==> src/rtl/mem_initiator_if.sv <==
// Command, response and memory-port bundle between the pipeline, mem_initiator and the register memory.
// master is the initiator's view; slave is the environment (pipeline plus memory) view.
interface mem_initiator_if #(
    parameter int AW = 11,
    parameter int DW = 11
);
    logic          cmd_valid;
    logic          cmd_ready;
    logic [1:0]    cmd_op;
    logic [AW-1:0] cmd_adrs_a;
    logic [AW-1:0] cmd_adrs_b;
    logic [DW-1:0] cmd_wdata;

    logic          rsp_valid;
    logic          rsp_ready;
    logic [DW-1:0] rsp_data1;
    logic [DW-1:0] rsp_data2;
    logic          err_illegal;

    logic          w_en;
    logic [AW-1:0] w_adrs;
    logic [DW-1:0] data_in;
    logic          r_en1;
    logic [AW-1:0] r_adrs1;
    logic          r_en2;
    logic [AW-1:0] r_adrs2;
    logic [DW-1:0] data_out1;
    logic [DW-1:0] data_out2;

    modport master (
        input  cmd_valid, cmd_op, cmd_adrs_a, cmd_adrs_b, cmd_wdata,
        output cmd_ready,
        output rsp_valid, rsp_data1, rsp_data2, err_illegal,
        input  rsp_ready,
        output w_en, w_adrs, data_in, r_en1, r_adrs1, r_en2, r_adrs2,
        input  data_out1, data_out2
    );

    modport slave (
        output cmd_valid, cmd_op, cmd_adrs_a, cmd_adrs_b, cmd_wdata,
        input  cmd_ready,
        input  rsp_valid, rsp_data1, rsp_data2, err_illegal,
        output rsp_ready,
        input  w_en, w_adrs, data_in, r_en1, r_adrs1, r_en2, r_adrs2,
        output data_out1, data_out2
    );
endinterface

==> src/rtl/mem_initiator.sv <==
// Single-outstanding requester for the dual-read / single-write register memory.
// Memory strobes are registered at the accept edge so they are high for exactly the ISSUE cycle.
module mem_initiator #(
    parameter int AW     = 11,
    parameter int DW     = 11,
    parameter int RD_LAT = 1
) (
    input  logic            clk,
    input  logic            resetn,
    mem_initiator_if.master bus
);
    localparam int            CW       = (RD_LAT > 1) ? $clog2(RD_LAT) : 1;
    localparam logic [CW-1:0] CNT_LOAD = CW'(RD_LAT - 1);

    localparam logic [1:0] OP_ILLEGAL = 2'b00;
    localparam logic [1:0] OP_WRITE   = 2'b01;
    localparam logic [1:0] OP_READ2   = 2'b11;

    typedef enum logic [1:0] {IDLE, ISSUE, WAIT, RESP} state_t;

    state_t        state_reg, state_next;
    logic [CW-1:0] cnt_reg, cnt_next;
    logic [1:0]    op_reg;

    logic          w_en_reg, r_en1_reg, r_en2_reg;
    logic [AW-1:0] w_adrs_reg, r_adrs1_reg, r_adrs2_reg;
    logic [DW-1:0] data_in_reg;
    logic [DW-1:0] rsp_data1_reg, rsp_data2_reg;
    logic          err_reg;

    logic accept;
    logic capture;

    assign accept  = (state_reg == IDLE) && bus.cmd_valid;
    assign capture = (state_reg == WAIT) && (cnt_reg == '0);

    always_ff @(posedge clk or negedge resetn) begin
        if (!resetn) begin
            state_reg <= IDLE;
            cnt_reg   <= '0;
        end else begin
            state_reg <= state_next;
            cnt_reg   <= cnt_next;
        end
    end

    always_comb begin
        state_next = state_reg;
        cnt_next   = cnt_reg;
        case (state_reg)
            IDLE: begin
                if (accept && (bus.cmd_op != OP_ILLEGAL)) begin
                    state_next = ISSUE;
                end
            end
            ISSUE: begin
                if (op_reg == OP_WRITE) begin
                    state_next = IDLE;
                end else begin
                    state_next = WAIT;
                    cnt_next   = CNT_LOAD;
                end
            end
            WAIT: begin
                if (cnt_reg == '0) begin
                    state_next = RESP;
                end else begin
                    cnt_next = cnt_reg - CW'(1);
                end
            end
            RESP: begin
                if (bus.rsp_ready) begin
                    state_next = IDLE;
                end
            end
            default: state_next = IDLE;
        endcase
    end

    // Enables fall by default every cycle; addresses and data only move when their port is used.
    always_ff @(posedge clk or negedge resetn) begin
        if (!resetn) begin
            op_reg      <= '0;
            w_en_reg    <= 1'b0;
            r_en1_reg   <= 1'b0;
            r_en2_reg   <= 1'b0;
            w_adrs_reg  <= '0;
            r_adrs1_reg <= '0;
            r_adrs2_reg <= '0;
            data_in_reg <= '0;
            err_reg     <= 1'b0;
        end else begin
            w_en_reg  <= accept && (bus.cmd_op == OP_WRITE);
            r_en1_reg <= accept && bus.cmd_op[1];
            r_en2_reg <= accept && (bus.cmd_op == OP_READ2);
            if (accept) begin
                op_reg <= bus.cmd_op;
                if (bus.cmd_op == OP_WRITE) begin
                    w_adrs_reg  <= bus.cmd_adrs_a;
                    data_in_reg <= bus.cmd_wdata;
                end
                if (bus.cmd_op[1]) begin
                    r_adrs1_reg <= bus.cmd_adrs_a;
                end
                if (bus.cmd_op == OP_READ2) begin
                    r_adrs2_reg <= bus.cmd_adrs_b;
                end
                if (bus.cmd_op == OP_ILLEGAL) begin
                    err_reg <= 1'b1;
                end
            end
        end
    end

    always_ff @(posedge clk or negedge resetn) begin
        if (!resetn) begin
            rsp_data1_reg <= '0;
            rsp_data2_reg <= '0;
        end else if (capture) begin
            rsp_data1_reg <= bus.data_out1;
            rsp_data2_reg <= (op_reg == OP_READ2) ? bus.data_out2 : '0;
        end
    end

    assign bus.cmd_ready   = (state_reg == IDLE);
    assign bus.rsp_valid   = (state_reg == RESP);
    assign bus.rsp_data1   = rsp_data1_reg;
    assign bus.rsp_data2   = rsp_data2_reg;
    assign bus.err_illegal = err_reg;
    assign bus.w_en        = w_en_reg;
    assign bus.w_adrs      = w_adrs_reg;
    assign bus.data_in     = data_in_reg;
    assign bus.r_en1       = r_en1_reg;
    assign bus.r_adrs1     = r_adrs1_reg;
    assign bus.r_en2       = r_en2_reg;
    assign bus.r_adrs2     = r_adrs2_reg;
endmodule

==> src/flat_wrapper.sv <==
// flat-port wrapper written by rule: the top's interface ports become plain ports
module mem_initiator_flat 
#(
    parameter int AW     = 11,
    parameter int DW     = 11,
    parameter int RD_LAT = 1
)
  (clk, resetn, bus_cmd_valid, bus_cmd_op, bus_cmd_adrs_a, bus_cmd_adrs_b, bus_cmd_wdata, bus_cmd_ready, bus_rsp_valid, bus_rsp_data1, bus_rsp_data2, bus_err_illegal, bus_rsp_ready, bus_w_en, bus_w_adrs, bus_data_in, bus_r_en1, bus_r_adrs1, bus_r_en2, bus_r_adrs2, bus_data_out1, bus_data_out2);
  mem_initiator_if #(.AW(AW), .DW(DW)) bus_i ();
  input  logic clk;
  input  logic resetn;
  input wire logic [$bits(bus_i.cmd_valid)-1:0] bus_cmd_valid;
  input wire logic [$bits(bus_i.cmd_op)-1:0] bus_cmd_op;
  input wire logic [$bits(bus_i.cmd_adrs_a)-1:0] bus_cmd_adrs_a;
  input wire logic [$bits(bus_i.cmd_adrs_b)-1:0] bus_cmd_adrs_b;
  input wire logic [$bits(bus_i.cmd_wdata)-1:0] bus_cmd_wdata;
  output wire logic [$bits(bus_i.cmd_ready)-1:0] bus_cmd_ready;
  output wire logic [$bits(bus_i.rsp_valid)-1:0] bus_rsp_valid;
  output wire logic [$bits(bus_i.rsp_data1)-1:0] bus_rsp_data1;
  output wire logic [$bits(bus_i.rsp_data2)-1:0] bus_rsp_data2;
  output wire logic [$bits(bus_i.err_illegal)-1:0] bus_err_illegal;
  input wire logic [$bits(bus_i.rsp_ready)-1:0] bus_rsp_ready;
  output wire logic [$bits(bus_i.w_en)-1:0] bus_w_en;
  output wire logic [$bits(bus_i.w_adrs)-1:0] bus_w_adrs;
  output wire logic [$bits(bus_i.data_in)-1:0] bus_data_in;
  output wire logic [$bits(bus_i.r_en1)-1:0] bus_r_en1;
  output wire logic [$bits(bus_i.r_adrs1)-1:0] bus_r_adrs1;
  output wire logic [$bits(bus_i.r_en2)-1:0] bus_r_en2;
  output wire logic [$bits(bus_i.r_adrs2)-1:0] bus_r_adrs2;
  input wire logic [$bits(bus_i.data_out1)-1:0] bus_data_out1;
  input wire logic [$bits(bus_i.data_out2)-1:0] bus_data_out2;
  assign bus_i.cmd_valid = bus_cmd_valid;
  assign bus_i.cmd_op = bus_cmd_op;
  assign bus_i.cmd_adrs_a = bus_cmd_adrs_a;
  assign bus_i.cmd_adrs_b = bus_cmd_adrs_b;
  assign bus_i.cmd_wdata = bus_cmd_wdata;
  assign bus_cmd_ready = bus_i.cmd_ready;
  assign bus_rsp_valid = bus_i.rsp_valid;
  assign bus_rsp_data1 = bus_i.rsp_data1;
  assign bus_rsp_data2 = bus_i.rsp_data2;
  assign bus_err_illegal = bus_i.err_illegal;
  assign bus_i.rsp_ready = bus_rsp_ready;
  assign bus_w_en = bus_i.w_en;
  assign bus_w_adrs = bus_i.w_adrs;
  assign bus_data_in = bus_i.data_in;
  assign bus_r_en1 = bus_i.r_en1;
  assign bus_r_adrs1 = bus_i.r_adrs1;
  assign bus_r_en2 = bus_i.r_en2;
  assign bus_r_adrs2 = bus_i.r_adrs2;
  assign bus_i.data_out1 = bus_data_out1;
  assign bus_i.data_out2 = bus_data_out2;
  mem_initiator #(.AW(AW), .DW(DW), .RD_LAT(RD_LAT)) u_core (.clk(clk), .resetn(resetn), .bus(bus_i));
endmodule
==> config.mk <==
export PLATFORM = asap7
export DESIGN_NAME = mem_initiator_flat
export DESIGN_NICKNAME = d
export VERILOG_FILES = /design/src/rtl/mem_initiator_if.sv /design/src/rtl/mem_initiator.sv /design/src/flat_wrapper.sv
export SDC_FILE = /design/constraint.sdc
export NUM_CORES = 1
export LEC_CHECK = 0
export BUFFER_PORTS_ARGS = -buffer_cell BUFx2_ASAP7_75t_R
export CORE_MARGIN = 2
export CORE_UTILIZATION = 47
export CORNER = BC
export DETAILED_ROUTE_END_ITERATION = 8
export PLACE_DENSITY = 0.77
export SYNTH_ARGS = -nofsm -noshare
export SYNTH_HDL_FRONTEND = slang
export SYNTH_SLANG_ARGS = --single-unit
==> constraint.sdc <==
# times in ps, capacitances in fF
create_clock -name clk -period 230 [get_ports clk]
set_input_delay 11.5 -clock clk [delete_from_list [all_inputs] [get_ports clk]]
set_output_delay 11.5 -clock clk [all_outputs]
set_load 2 [all_outputs]
==> asap7_excerpts/config.mk <==
# From asap7/config.mk (excerpt)
# A value set with ?= is a default, which the design's own settings replace.
export DONT_USE_CELLS          = *x1p*_ASAP7* *xp*_ASAP7*
export DONT_USE_CELLS          += SDF* ICG*
export PLACE_DENSITY ?= 0.60
export MIN_ROUTING_LAYER       ?= M2
export MIN_CLK_ROUTING_LAYER   ?= M4
export MAX_ROUTING_LAYER       ?= M7
==> asap7_excerpts/tech.lef <==
# From asap7/lef/asap7_tech_1x_201209.lef (excerpt)
LAYER M2
  TYPE ROUTING ;
  DIRECTION HORIZONTAL ;
  WIDTH 0.018 ;
  PITCH 0.045 0.036 ;
END M2
LAYER M3
  TYPE ROUTING ;
  DIRECTION VERTICAL ;
  PITCH 0.036 ;
  WIDTH 0.018 ;
END M3
LAYER M4
  TYPE ROUTING ;
  DIRECTION HORIZONTAL ;
  PITCH 0.048 ;
  WIDTH 0.024 ;
END M4
LAYER M5
  TYPE ROUTING ;
  DIRECTION VERTICAL ;
  PITCH 0.048 ;
  WIDTH 0.024 ;
END M5
LAYER M6
  TYPE ROUTING ;
  DIRECTION HORIZONTAL ;
  PITCH 0.064 ;
  WIDTH 0.032 ;
END M6
LAYER M7
  TYPE ROUTING ;
  DIRECTION VERTICAL ;
  PITCH 0.064 ;
  WIDTH 0.032 ;
  TYPE ROUTING ;
  DIRECTION VERTICAL ;
END M7
# From asap7/lef/asap7sc7p5t_28_R_1x_220121a.lef (excerpt)
SITE asap7sc7p5t
  CLASS CORE ;
  SIZE 0.054 BY 0.270 ;
END asap7sc7p5t
==> asap7_excerpts/setRC.tcl <==
# From asap7/setRC.tcl (excerpt)
# Resistance in kohm and capacitance in fF, per um of wire. Final timing uses extracted values instead.
set_layer_rc -layer M2 -resistance 4.62311E-02 -capacitance 1.84542E-01
set_layer_rc -layer M3 -resistance 3.63251E-02 -capacitance 1.53955E-01
set_layer_rc -layer M4 -resistance 2.03083E-02 -capacitance 1.89434E-01
set_layer_rc -layer M5 -resistance 1.93005E-02 -capacitance 1.71593E-01
set_layer_rc -layer M6 -resistance 1.18619E-02 -capacitance 1.76146E-01
set_layer_rc -layer M7 -resistance 1.25311E-02 -capacitance 1.47030E-01
set_wire_rc -signal -resistance 3.23151E-02 -capacitance 1.73323E-01
set_wire_rc -clock -resistance 5.13971E-02 -capacitance 1.44549E-01
==> asap7_excerpts/cells.lib <==
/* Excerpt of the cell library that the flow read, with its values unchanged. It holds, for a
   selection of cell families, the type with the most instances after synthesis of the first run.
   Some cells of the worst setup path after synthesis of the first run are included. Delay tables
   are given for some arcs of that path, cut to the rows and columns near its slews and loads. Of an
   arc's conditions, only those that set its delay on the path are kept. Units and nominal
   conditions, the same in each file, are given once. Everything else is left out. */
/* asap7/lib/NLDM/asap7sc7p5t_AO_RVT_FF_nldm_211120.lib.gz */
library (asap7sc7p5t_AO_RVT_FF_nldm_211120) {
  delay_model : table_lookup;
  capacitive_load_unit (1,ff);
  leakage_power_unit : "1pW";
  time_unit : "1ps";
  voltage_unit : "1V";
  nom_temperature : 0;
  nom_voltage : 0.77;
  operating_conditions (PVT_0P77V_0C) {
    process : 1;
    temperature : 0;
    voltage : 0.77;
  }
  lu_table_template (delay_template_7x7_x1) {
    variable_1 : input_net_transition;
    variable_2 : total_output_net_capacitance;
  }
  cell (AO21x1_ASAP7_75t_R) {
    area : 0.08748;
    leakage_power () {
      value : 82.0151;
    }
    pin (Y) {
      direction : output;
      function : "(A1 * A2) + (B)";
      max_capacitance : 46.08;
    }
    pin (A1) {
      direction : input;
      capacitance : 0.620008;
      rise_capacitance : 0.620008;
      fall_capacitance : 0.611597;
    }
    pin (A2) {
      direction : input;
      capacitance : 0.634173;
      rise_capacitance : 0.634173;
      fall_capacitance : 0.634001;
    }
    pin (B) {
      direction : input;
      capacitance : 0.634463;
      rise_capacitance : 0.626818;
      fall_capacitance : 0.634463;
    }
  }
  cell (AO21x2_ASAP7_75t_R) {
    area : 0.10206;
    pin (Y) {
      direction : output;
      function : "(A1 * A2) + (B)";
      max_capacitance : 92.16;
      timing () {
        related_pin : "B";
        timing_sense : positive_unate;
        timing_type : combinational;
        when : "(!A1 * !A2)";
        cell_rise (delay_template_7x7_x1) {
          index_1 ("5, 10, 20");
          index_2 ("1.44, 2.88");
          values ( \
            "11.7971, 13.9988", \
            "13.3246, 15.5158", \
            "16.0023, 18.182" \
          );
        }
      }
    }
    pin (A1) {
      direction : input;
      capacitance : 0.619635;
      rise_capacitance : 0.619635;
      fall_capacitance : 0.612907;
    }
    pin (A2) {
      direction : input;
      capacitance : 0.635558;
      rise_capacitance : 0.635482;
      fall_capacitance : 0.635558;
    }
    pin (B) {
      direction : input;
      capacitance : 0.635811;
      rise_capacitance : 0.628616;
      fall_capacitance : 0.635811;
    }
  }
}
/* asap7/lib/NLDM/asap7sc7p5t_INVBUF_RVT_FF_nldm_220122.lib.gz */
library (asap7sc7p5t_INVBUF_RVT_FF_nldm_211120) {
  lu_table_template (delay_template_7x7_x1) {
    variable_1 : input_net_transition;
    variable_2 : total_output_net_capacitance;
  }
  cell (BUFx6f_ASAP7_75t_R) {
    area : 0.1458;
    pin (Y) {
      direction : output;
      function : "A";
      max_capacitance : 184.32;
      timing () {
        related_pin : "A";
        timing_sense : positive_unate;
        timing_type : combinational;
        cell_rise (delay_template_7x7_x1) {
          index_1 ("5, 10, 20");
          index_2 ("5.76, 11.52");
          values ( \
            "12.8783, 15.8158", \
            "14.4453, 17.3573", \
            "17.0001, 19.9247" \
          );
        }
      }
    }
    pin (A) {
      direction : input;
      capacitance : 1.33316;
      rise_capacitance : 1.33316;
      fall_capacitance : 1.32962;
    }
  }
  cell (INVx1_ASAP7_75t_R) {
    area : 0.04374;
    leakage_power () {
      value : 32.6162;
    }
    pin (Y) {
      direction : output;
      function : "!A";
      max_capacitance : 46.08;
    }
    pin (A) {
      direction : input;
      capacitance : 0.683716;
      rise_capacitance : 0.683678;
      fall_capacitance : 0.683716;
    }
  }
  cell (INVx3_ASAP7_75t_R) {
    area : 0.0729;
    pin (Y) {
      direction : output;
      function : "!A";
      max_capacitance : 92.16;
      timing () {
        related_pin : "A";
        timing_sense : negative_unate;
        timing_type : combinational;
        cell_rise (delay_template_7x7_x1) {
          index_1 ("10, 20");
          index_2 ("1.44, 2.88");
          values ( \
            "5.52383, 7.24391", \
            "7.22276, 9.47072" \
          );
        }
      }
    }
    pin (A) {
      direction : input;
      capacitance : 1.95945;
      rise_capacitance : 1.95867;
      fall_capacitance : 1.95945;
    }
  }
}
/* asap7/lib/NLDM/asap7sc7p5t_SIMPLE_RVT_FF_nldm_211120.lib.gz */
library (asap7sc7p5t_SIMPLE_RVT_FF_nldm_250407) {
  lu_table_template (delay_template_7x7) {
    variable_1 : input_net_transition;
    variable_2 : total_output_net_capacitance;
  }
  cell (AND3x1_ASAP7_75t_R) {
    area : 0.08748;
    pin (Y) {
      direction : output;
      function : "(A * B * C)";
      max_capacitance : 46.08;
      timing () {
        related_pin : "B";
        timing_sense : positive_unate;
        timing_type : combinational;
        cell_rise (delay_template_7x7) {
          index_1 ("10, 20");
          index_2 ("0.72, 1.44");
          values ( \
            "17.7186, 20.3156", \
            "19.5793, 22.1907" \
          );
        }
      }
    }
    pin (A) {
      direction : input;
      capacitance : 0.653322;
      rise_capacitance : 0.652422;
      fall_capacitance : 0.653322;
    }
    pin (B) {
      direction : input;
      capacitance : 0.612447;
      rise_capacitance : 0.612447;
      fall_capacitance : 0.601276;
    }
    pin (C) {
      direction : input;
      capacitance : 0.645417;
      rise_capacitance : 0.645417;
      fall_capacitance : 0.633478;
    }
  }
  cell (AND4x1_ASAP7_75t_R) {
    area : 0.10206;
    cell_leakage_power : 60.849;
    leakage_power () {
      value : 60.849;
    }
    pin (Y) {
      direction : output;
      function : "(A * B * C * D)";
      max_capacitance : 46.08;
    }
    pin (A) {
      direction : input;
      capacitance : 0.65759;
      rise_capacitance : 0.656388;
      fall_capacitance : 0.65759;
    }
    pin (B) {
      direction : input;
      capacitance : 0.613859;
      rise_capacitance : 0.613859;
      fall_capacitance : 0.603316;
    }
    pin (C) {
      direction : input;
      capacitance : 0.612111;
      rise_capacitance : 0.612111;
      fall_capacitance : 0.600632;
    }
    pin (D) {
      direction : input;
      capacitance : 0.630056;
      rise_capacitance : 0.630056;
      fall_capacitance : 0.617848;
    }
  }
  cell (NAND2x2_ASAP7_75t_R) {
    area : 0.1458;
    pin (Y) {
      direction : output;
      function : "(!A) + (!B)";
      max_capacitance : 92.16;
      timing () {
        related_pin : "B";
        timing_sense : negative_unate;
        timing_type : combinational;
        cell_fall (delay_template_7x7) {
          index_1 ("5, 10, 20");
          index_2 ("1.44, 2.88, 5.76");
          values ( \
            "5.19586, 6.74077, 9.7204", \
            "6.33679, 8.18775, 11.2237", \
            "7.66387, 10.1078, 13.9841" \
          );
        }
      }
    }
    pin (A) {
      direction : input;
      capacitance : 2.09909;
      rise_capacitance : 2.09909;
      fall_capacitance : 2.03619;
    }
    pin (B) {
      direction : input;
      capacitance : 2.22176;
      rise_capacitance : 2.21795;
      fall_capacitance : 2.22176;
    }
  }
}
/* asap7/lib/NLDM/asap7sc7p5t_SEQ_RVT_FF_nldm_220123.lib */
library (asap7sc7p5t_SEQ_RVT_FF_nldm_220123) {
  lu_table_template (delay_template_7x7) {
    variable_1 : input_net_transition;
    variable_2 : total_output_net_capacitance;
  }
  cell (DFFASRHQNx1_ASAP7_75t_R) {
    area : 0.37908;
    leakage_power () {
      value : 190.671;
    }
    pin (QN) {
      direction : output;
      function : "IQN";
      max_capacitance : 46.08;
      timing () {
        related_pin : "CLK";
        timing_sense : non_unate;
        timing_type : rising_edge;
        cell_rise (delay_template_7x7) {
          index_1 ("5, 10, 20");
          index_2 ("0.72, 1.44");
          values ( \
            "36.9439, 40.4758", \
            "38.459, 42.001", \
            "41.1668, 44.7092" \
          );
        }
      }
    }
    pin (CLK) {
      direction : input;
      capacitance : 0.503152;
      rise_capacitance : 0.503152;
      fall_capacitance : 0.502958;
    }
    pin (D) {
      direction : input;
      capacitance : 0.623429;
      rise_capacitance : 0.623429;
      fall_capacitance : 0.620511;
    }
    pin (RESETN) {
      direction : input;
      capacitance : 0.802909;
      rise_capacitance : 0.802909;
      fall_capacitance : 0.800303;
    }
    pin (SETN) {
      direction : input;
      capacitance : 1.16446;
      rise_capacitance : 1.16211;
      fall_capacitance : 1.16446;
    }
    ff (IQN,IQNN) {
      clear : "!SETN";
      clocked_on : "CLK";
      next_state : "!D";
      preset : "!RESETN";
    }
  }
}
-- Cells and area after synthesis of the first run, for the excerpt's cell types
- instances and area (cell ; count ; total area (µm²)):
    INVx1 ; 77 ; 3.368
    DFFASRHQNx1 ; 74 ; 28.052
    AO21x1 ; 42 ; 3.674
    AND4x1 ; 23 ; 2.347
    AO21x2 ; 14 ; 1.429
    AND3x1 ; 12 ; 1.050
    BUFx6f ; 3 ; 0.437
    NAND2x2 ; 1 ; 0.146
    INVx3 ; 1 ; 0.073
    other types (13) ; 65 ; 6.371
    total ; 312 ; 46.948

-- Slew, load and delay along the worst setup path after synthesis of the first run
No wires, ideal clock.
- path type: reg2reg
- launch clock arrival: 0.0 ps
- arc by arc (cell ; arc ; edges ; input slew (ps) ; fanout ; load capacitance (fF) ; arc delay (ps) ; arrival at the output (ps)):
    DFFASRHQNx1 ; CLK to QN ; rise to rise ; 0.0 ; 1 ; 1.33 ; 38.4 ; 38.4
    BUFx6f ; A to Y ; rise to rise ; 17.7 ; 10 ; 6.89 ; 17.0 ; 55.4
    AND3x1 ; B to Y ; rise to rise ; 10.5 ; 1 ; 1.33 ; 20.0 ; 75.4
    BUFx6f ; A to Y ; rise to rise ; 13.3 ; 10 ; 8.72 ; 16.8 ; 92.2
    NAND2x2 ; B to Y ; rise to fall ; 12.2 ; 4 ; 3.81 ; 9.6 ; 101.9
    INVx3 ; A to Y ; fall to rise ; 12.8 ; 3 ; 2.48 ; 7.4 ; 109.2
    BUFx6f ; A to Y ; rise to rise ; 8.6 ; 10 ; 5.81 ; 14.0 ; 123.3
    AND2x2 ; B to Y ; rise to rise ; 9.2 ; 1 ; 0.63 ; 14.4 ; 137.6
    AO21x2 ; B to Y ; rise to rise ; 6.1 ; 1 ; 0.62 ; 10.9 ; 148.5
- arrival: 148.5 ps
- data required time: 215.3 ps
- slack: 66.9 ps

==> metrics.txt, run 1 <==
sw frac=35.40%; Die X=13.99 microns; DR vias/cell=5.722; clock root cell=BUFx2; Hold Violations, Final=0; IO Port Bufs=132; Worst EP required=261 ps; crit path launch type=flip-flop; Final Max Slew Viols=0; Syn Inst Count=312; Final ANT Viol Nets=0; gr usage total=7.909%; H-tree depth=3; core area=96.58 sq um; Area growth syn-to-layout=54.16%; worst hold path class=primary input to flip-flop; relative slew slack=68.03%; worst path arrival time=230 ps; total die area=195.8 sq um; Least-Margin Pin Slew=102.3 ps; row count=36; Setup crit end kind=flip-flop; crit-path max FO=22; Compound-Gate Fraction of Synth Area=15.34%; Inserted Diodes=0; Period minus WS final=199.3 ps; post-synthesis adder-cell area fraction=0%; gpl congestion=0.5381; DRC=0; DP Cell Count=577; drt pass-1 iters=4; Setup Fix Bufs, Post-CTS=0; area of the multi-input gates=13.65 sq um; Clock Power Share=12.9%; # setup viols final=0; DP HPWL=902.8 microns; # hold bufs at CTS=120; CTS Sinks=74; xor and xnor area share after synthesis=0%; max-cap violations=0; Psw=0.0008109 W; Int Pwr=0.001480 W; Worst Setup Path Type=flip-flop to flip-flop; DR WL/cell=1.756 microns; Non-Filler Instances=729; sequential power share=38.2%; largest family of logic cells by synthesized area=compound AO/OA/AOI/OAI gates; fraction of layout cells with a size suffix above 1=49.62%; TritonCTS clock tree=done; Num CTS Buffers=9; Die H=13.99 microns; Ports=133; simple-gate share of the synthesized area=13.73%; highest clock rate=5017 MHz; Pwr per Cell Area=31650 nW/um^2; Filler cells=481; Nets=715; post_cts resized=0; Setup TNS Final=0 ps; routed vias=4171; Yosys reg bits=74; area of the mapped netlist=46.95 sq um; Iteration-0 DRC Markers=145; worst ir drop on vdd=10.58 mV; register area share after synthesis=59.75%; Final period util=86.65%; clock buffer depth=2; Starting Density=48.61%; clk slew on worst S/H paths=25 ps; Clk Latency, worst-skew pair=45 ps; synthesized area per cell=0.1505 sq um; Leak=32.25 nW; Routed WL=1.280 mm; clock skew=4.006 ps; vias in the first global route=4021; RSZ-0062 raised after global routing=false; Unique masters post-synth=22; power share of the combinational group=48.8%; status=finished, final reports clean; Synth Warn #=1; Reg area=28.05 sq um; first-pass GRT wire length=2.021 mm; pin count of the biggest net entering global routing=55; GR Overflow Total=0
## per-layer routing
layer / global-route usage, % / vias up / routed length (microns)
M7: 0 / - / 0
M6: 0 / 0 / 0
M5: 2.862 / 0 / 64
M4: 4.527 / 76 / 190
M3: 15.40 / 322 / 603
M2: 16.19 / 2177 / 421
M1: - / 1596 / -
## cell usage after synthesis (all sizes together)
| cell type | number | area (sq um) |
|---|---|---|
| AO21 | 56 | 5.103 |
| INV | 78 | 3.441 |
| NAND2 | 4 | 0.4082 |
| AND4 | 23 | 2.347 |
| OAI21 | 1 | 0.1166 |
| AO22 | 11 | 1.443 |
| BUF | 20 | 1.764 |
| OA211 | 2 | 0.2333 |
| AND5 | 1 | 0.2916 |
| AND2 | 11 | 0.9623 |
| DFFASRHQN | 74 | 28.05 |
| OA21 | 3 | 0.3062 |
| NAND3 | 1 | 0.1604 |
| AND3 | 12 | 1.050 |
| OR2 | 1 | 0.08748 |
| TIEHI | 1 | 0.04374 |
| NOR2 | 13 | 1.137 |
## path summary, 6_finish.rpt
| kind | start | endpoint | slack (ps) | cells past startpoint |
|---|---|---|---|---|
| max | u_core.state_reg[1] | u_core.bus.rsp_data2[1] | 31 | 4 |
| min | bus_cmd_adrs_a[10] | u_core.bus.r_adrs1[10] | 2 | 4 |
| max reg2reg | u_core.state_reg[1] | u_core.bus.rsp_data2[1] | 31 | 4 |
| min reg2reg | u_core.op_reg[1] | u_core.op_reg[1] | 39 | 1 |
| max in group asynchronous | resetn | u_core.bus.data_in[5] | 200 | 4 |
| min in group asynchronous | resetn | u_core.bus.r_adrs2[8] | 4 | 4 |
## layout by cell type, fill, tap and decap left out
master / n
BUFx2: 280
INVx1: 77
DFFASRHQNx1: 74
TIEHIx1: 74
AO21x1: 42
AND4x1: 23
AO21x2: 14
NOR2x1: 13
AND3x1: 12
AND2x2: 11
AO22x1: 11
BUFx3: 7
OA21x2: 3
NAND2x1: 3
OA211x2: 2
BUFx12: 2
NAND3x1: 1
NAND2x2: 1
INVx3: 1
AND5x2: 1
OR2x2: 1
OAI21x1: 1
BUFx8: 1
INVx4: 1
BUFx6f: 1
## kinds of logic (layout without fill, tap and decap cells)
| group | count (synthesis) | count (layout) |
|---|---|---|
| AND/OR/NAND/NOR | 66 | 66 |
| flip-flops | 74 | 74 |
| buffers and inverters | 98 | 370 |
| other | 1 | 74 |
| AO/OA/AOI/OAI | 73 | 73 |
## stage by stage
| step | util [%] | hold slack, ps | worst slack [ps] | area [sq um] | total power (W) |
|---|---|---|---|---|---|
| 2_1_floorplan | - | -5.404 | 66.85 | 50.14 | 0.001562 |
| 6_report | 74.94 | 1.849 | 30.69 | 72.38 | 0.002291 |
| 3_5_place_dp | 63.01 | 22.34 | 43.30 | 60.86 | 0.001908 |
| 5_1_grt | 74.94 | 0.2933 | 24.88 | 72.38 | 0.002383 |
| 3_3_place_gp | 63.01 | 21.89 | 48.77 | 60.86 | 0.001894 |
| 4_1_cts | 73.58 | -13.32 | 33.89 | 71.06 | 0.002296 |
## critical path, cell delays in order (launching register included)
cell and delay [ps]:
DFFASRHQNx1 59, INVx1 22, NAND2x1 52, AO22x1 32
BUFx2 14
## area by class of cell
class / count / area share, %
tie cells: 74 / 4.472
multi-input cells: 139 / 18.86
flip-flops and latches: 74 / 38.76
inverters: 78 / 4.754
clock inverters: 1 / 0.1209
clock buffers: 13 / 1.894
repair buffers: 278 / 28.24
well taps: 72 / 2.901
## power groups by stage
stage / registers (W) / logic (W) / clock network (W)
after floorplan: 0.000879 / 0.000683 / 0
after global placement: 0.000888 / 0.00101 / 0
after detailed placement: 0.000892 / 0.00102 / 0
after CTS: 0.000877 / 0.00112 / 0.000300
after global routing: 0.000888 / 0.00118 / 0.000314
final: 0.000876 / 0.00112 / 0.000297
Power figures use the tool's default switching activity.
==> run 2: changes to the inputs <==
- BUFFER_PORTS_ARGS: -buffer_cell BUFx2_ASAP7_75t_R -> -buffer_cell BUFx4_ASAP7_75t_R
- MAX_ROUTING_LAYER: not set -> M5
==> metrics.txt, run 2 (synthesis results as in run 1) <==
crit path from=u_core.state_reg[1] (unchanged); GR Overflow Total=0 (unchanged); Nets=676 (was 715); core area=96.58 sq um (unchanged); worst hold path class=primary input to asynchronous set/reset pin (was primary input to flip-flop); crit path launch type=flip-flop (unchanged); Num CTS Buffers=9 (unchanged); Filler cells=467 (was 481); Non-Filler Instances=692 (was 729); RSZ-0062 raised after global routing=false (unchanged); Die X=13.99 microns (unchanged); DR WL/cell=1.841 microns (was 1.756 microns); IO Port Bufs=132 (unchanged); area of the multi-input gates=13.65 sq um (unchanged); Setup Fix Bufs, Post-CTS=0 (unchanged); Least-Margin Pin Slew=147.7 ps (was 102.3 ps); DP HPWL=886.8 microns (was 902.8 microns); row count=36 (unchanged); drt pass-1 iters=3 (was 4); sequential power share=36.6% (was 38.2%); # setup viols final=0 (unchanged); TritonCTS clock tree=done (unchanged); status=finished, final reports clean (unchanged); Clk Latency, worst-skew pair=46 ps (was 45 ps); gpl congestion=0.5667 (was 0.5381); Final ANT Viol Nets=0 (unchanged); pin count of the biggest net entering global routing=72 (was 55); fraction of layout cells with a size suffix above 1=46.61% (was 49.62%); first-pass GRT wire length=1.998 mm (was 2.021 mm); Cell Chain, Critical Path=AND3x1 -> NAND2x2 -> INVx3 -> OR2x2 -> OA21x2 (was INVx1 -> NAND2x1 -> AO22x1 -> BUFx2); Hold Violations, Final=0 (unchanged); final setup margin=37.90 ps (was 30.69 ps); Ports=133 (unchanged); Reg area=28.05 sq um (unchanged); CTS Sinks=74 (unchanged); Psw=0.0008124 W (was 0.0008109 W); Leak=34.43 nW (was 32.25 nW); DRC=0 (unchanged); DR vias/cell=5.855 (was 5.722); vias in the first global route=3890 (was 4021); Area growth syn-to-layout=56.33% (was 54.16%); total die area=195.8 sq um (unchanged); DP Cell Count=575 (was 577); max-cap violations=0 (unchanged); relative slew slack=53.86% (was 68.03%); Inserted Diodes=0 (unchanged); Iteration-0 DRC Markers=88 (was 145); worst ir drop on vdd=9.652 mV (was 10.58 mV); sw frac=33.98% (was 35.40%); gr usage total=10.31% (was 7.909%); utilization after layout=76.00% (was 74.94%); GRT M2 Usage=16.42% (was 16.19%); Worst Setup Path Type=flip-flop to flip-flop (unchanged); M4 usage=4.085% (was 4.527%); clk slew on worst S/H paths=28 ps (was 25 ps); Setup crit end kind=flip-flop (unchanged); most used routing layer=M2 (unchanged); crit-path max FO=13 (was 22); clock buffer depth=2 (unchanged); most common cell after layout, fill and taps aside=BUFx4 (was BUFx2); clock root cell=BUFx2 (unchanged); Routed WL=1.274 mm (was 1.280 mm); Pwr per Cell Area=32580 nW/um^2 (was 31650 nW/um^2); DP Area=64.47 sq um (was 60.86 sq um); H-tree depth=3 (unchanged); CP peak stage delay=59 ps (about the same); Setup TNS Final=0 ps (unchanged); clock skew=3.361 ps (was 4.006 ps); reg2reg start=u_core.state_reg[1] (unchanged); highest clock rate=5206 MHz (was 5017 MHz); Final period util=83.52% (was 86.65%); routed vias=4052 (was 4171); M3 Use GR=15.11% (was 15.40%); final instance area=73.40 sq um (was 72.38 sq um); Crit path buffers/inverters=1 (was 2); worst path arrival time=226 ps (was 230 ps); slowest CP cell=DFFASRHQNx1 (unchanged); Int Pwr=0.001579 W (was 0.001480 W); crit-path leading delay family=simple AND/OR/NAND/NOR gates (was flip-flops); most frequent cells in the layout=BUFx4 (132), BUFx2 (111), INVx1 (77) (was BUFx2 (280), INVx1 (77), DFFASRHQNx1 (74), TIEHIx1 (74), AO21x1 (42)); Setup WS pre-CTS=40.89 ps (was 43.30 ps); Die H=13.99 microns (unchanged); Starting Density=48.61% (unchanged); Clock Power Share=12.9% (about the same); # hold bufs at CTS=88 (was 120); Period minus WS final=192.1 ps (was 199.3 ps); post_cts resized=0 (unchanged); power share of the combinational group=50.5% (was 48.8%); Worst EP required=264 ps (was 261 ps); Final Max Slew Viols=0 (unchanged)
-- run 2: cell types whose count changed in the layout (fill, tap and decap cells not counted), sizes merged --
cell  previous run  this run
BUF            291       252
INV             79        81
-- run 2: per-layer routing --
metal | routed length (microns) | vias up
M2 | 444 | 2146
M6 | 0 | 0
M7 | 0 | -
M5 | 93 | 0
M1 | - | 1520
M3 | 575 | 300
M4 | 160 | 86
-- run 2: worst paths after layout --
kind	endpoint	slack, ps	depth (start not counted)
max in group asynchronous	u_core.bus.r_adrs2[8]	175	4
min reg2reg	u_core.op_reg[1]	39	1
min in group clk	u_core.bus.rsp_data2[8]	1	4
min	u_core.bus.r_adrs2[3]	1	3
max reg2reg	u_core.bus.r_adrs1[9]	38	5
max	u_core.bus.r_adrs1[9]	38	5
-- run 2: layout make-up --
cell class              instances  share of cell area, %
clock buffers                  13                  1.788
clock inverters                 3                 0.3377
inverters                      78                  4.688
multi-input cells             139                  18.59
flip-flops and latches         74                  38.22
well taps                      72                  2.861
tie cells                      74                  4.410
repair buffers                239                  29.10
-- run 2: power by group through the flow --
stage,Combinational (W),Clock [W],Sequential (W)
after detailed placement,0.00117,0,0.000891
after CTS,0.00121,0.000309,0.000876
final,0.00121,0.000309,0.000876
after floorplan,0.000683,0,0.000879
after global routing,0.00127,0.000323,0.000887
after global placement,0.00116,0,0.000888
-- run 2: per-stage QoR --
step | hold WS, ps | power [W]
2_1_floorplan | -5.404 | 0.001562
3_5_place_dp | 31.04 | 0.002062
5_1_grt | 0.02577 | 0.002478
6_report | 1.211 | 0.002391
4_1_cts | 0.3431 | 0.002395
3_3_place_gp | 30.80 | 0.002051
-- run 2: worst reg2reg max path: stages, from the launching register on --
cell and delay [ps]:
DFFASRHQNx1 59, AND3x1 39, NAND2x2 27, INVx3 20
OR2x2 19, OA21x2 15
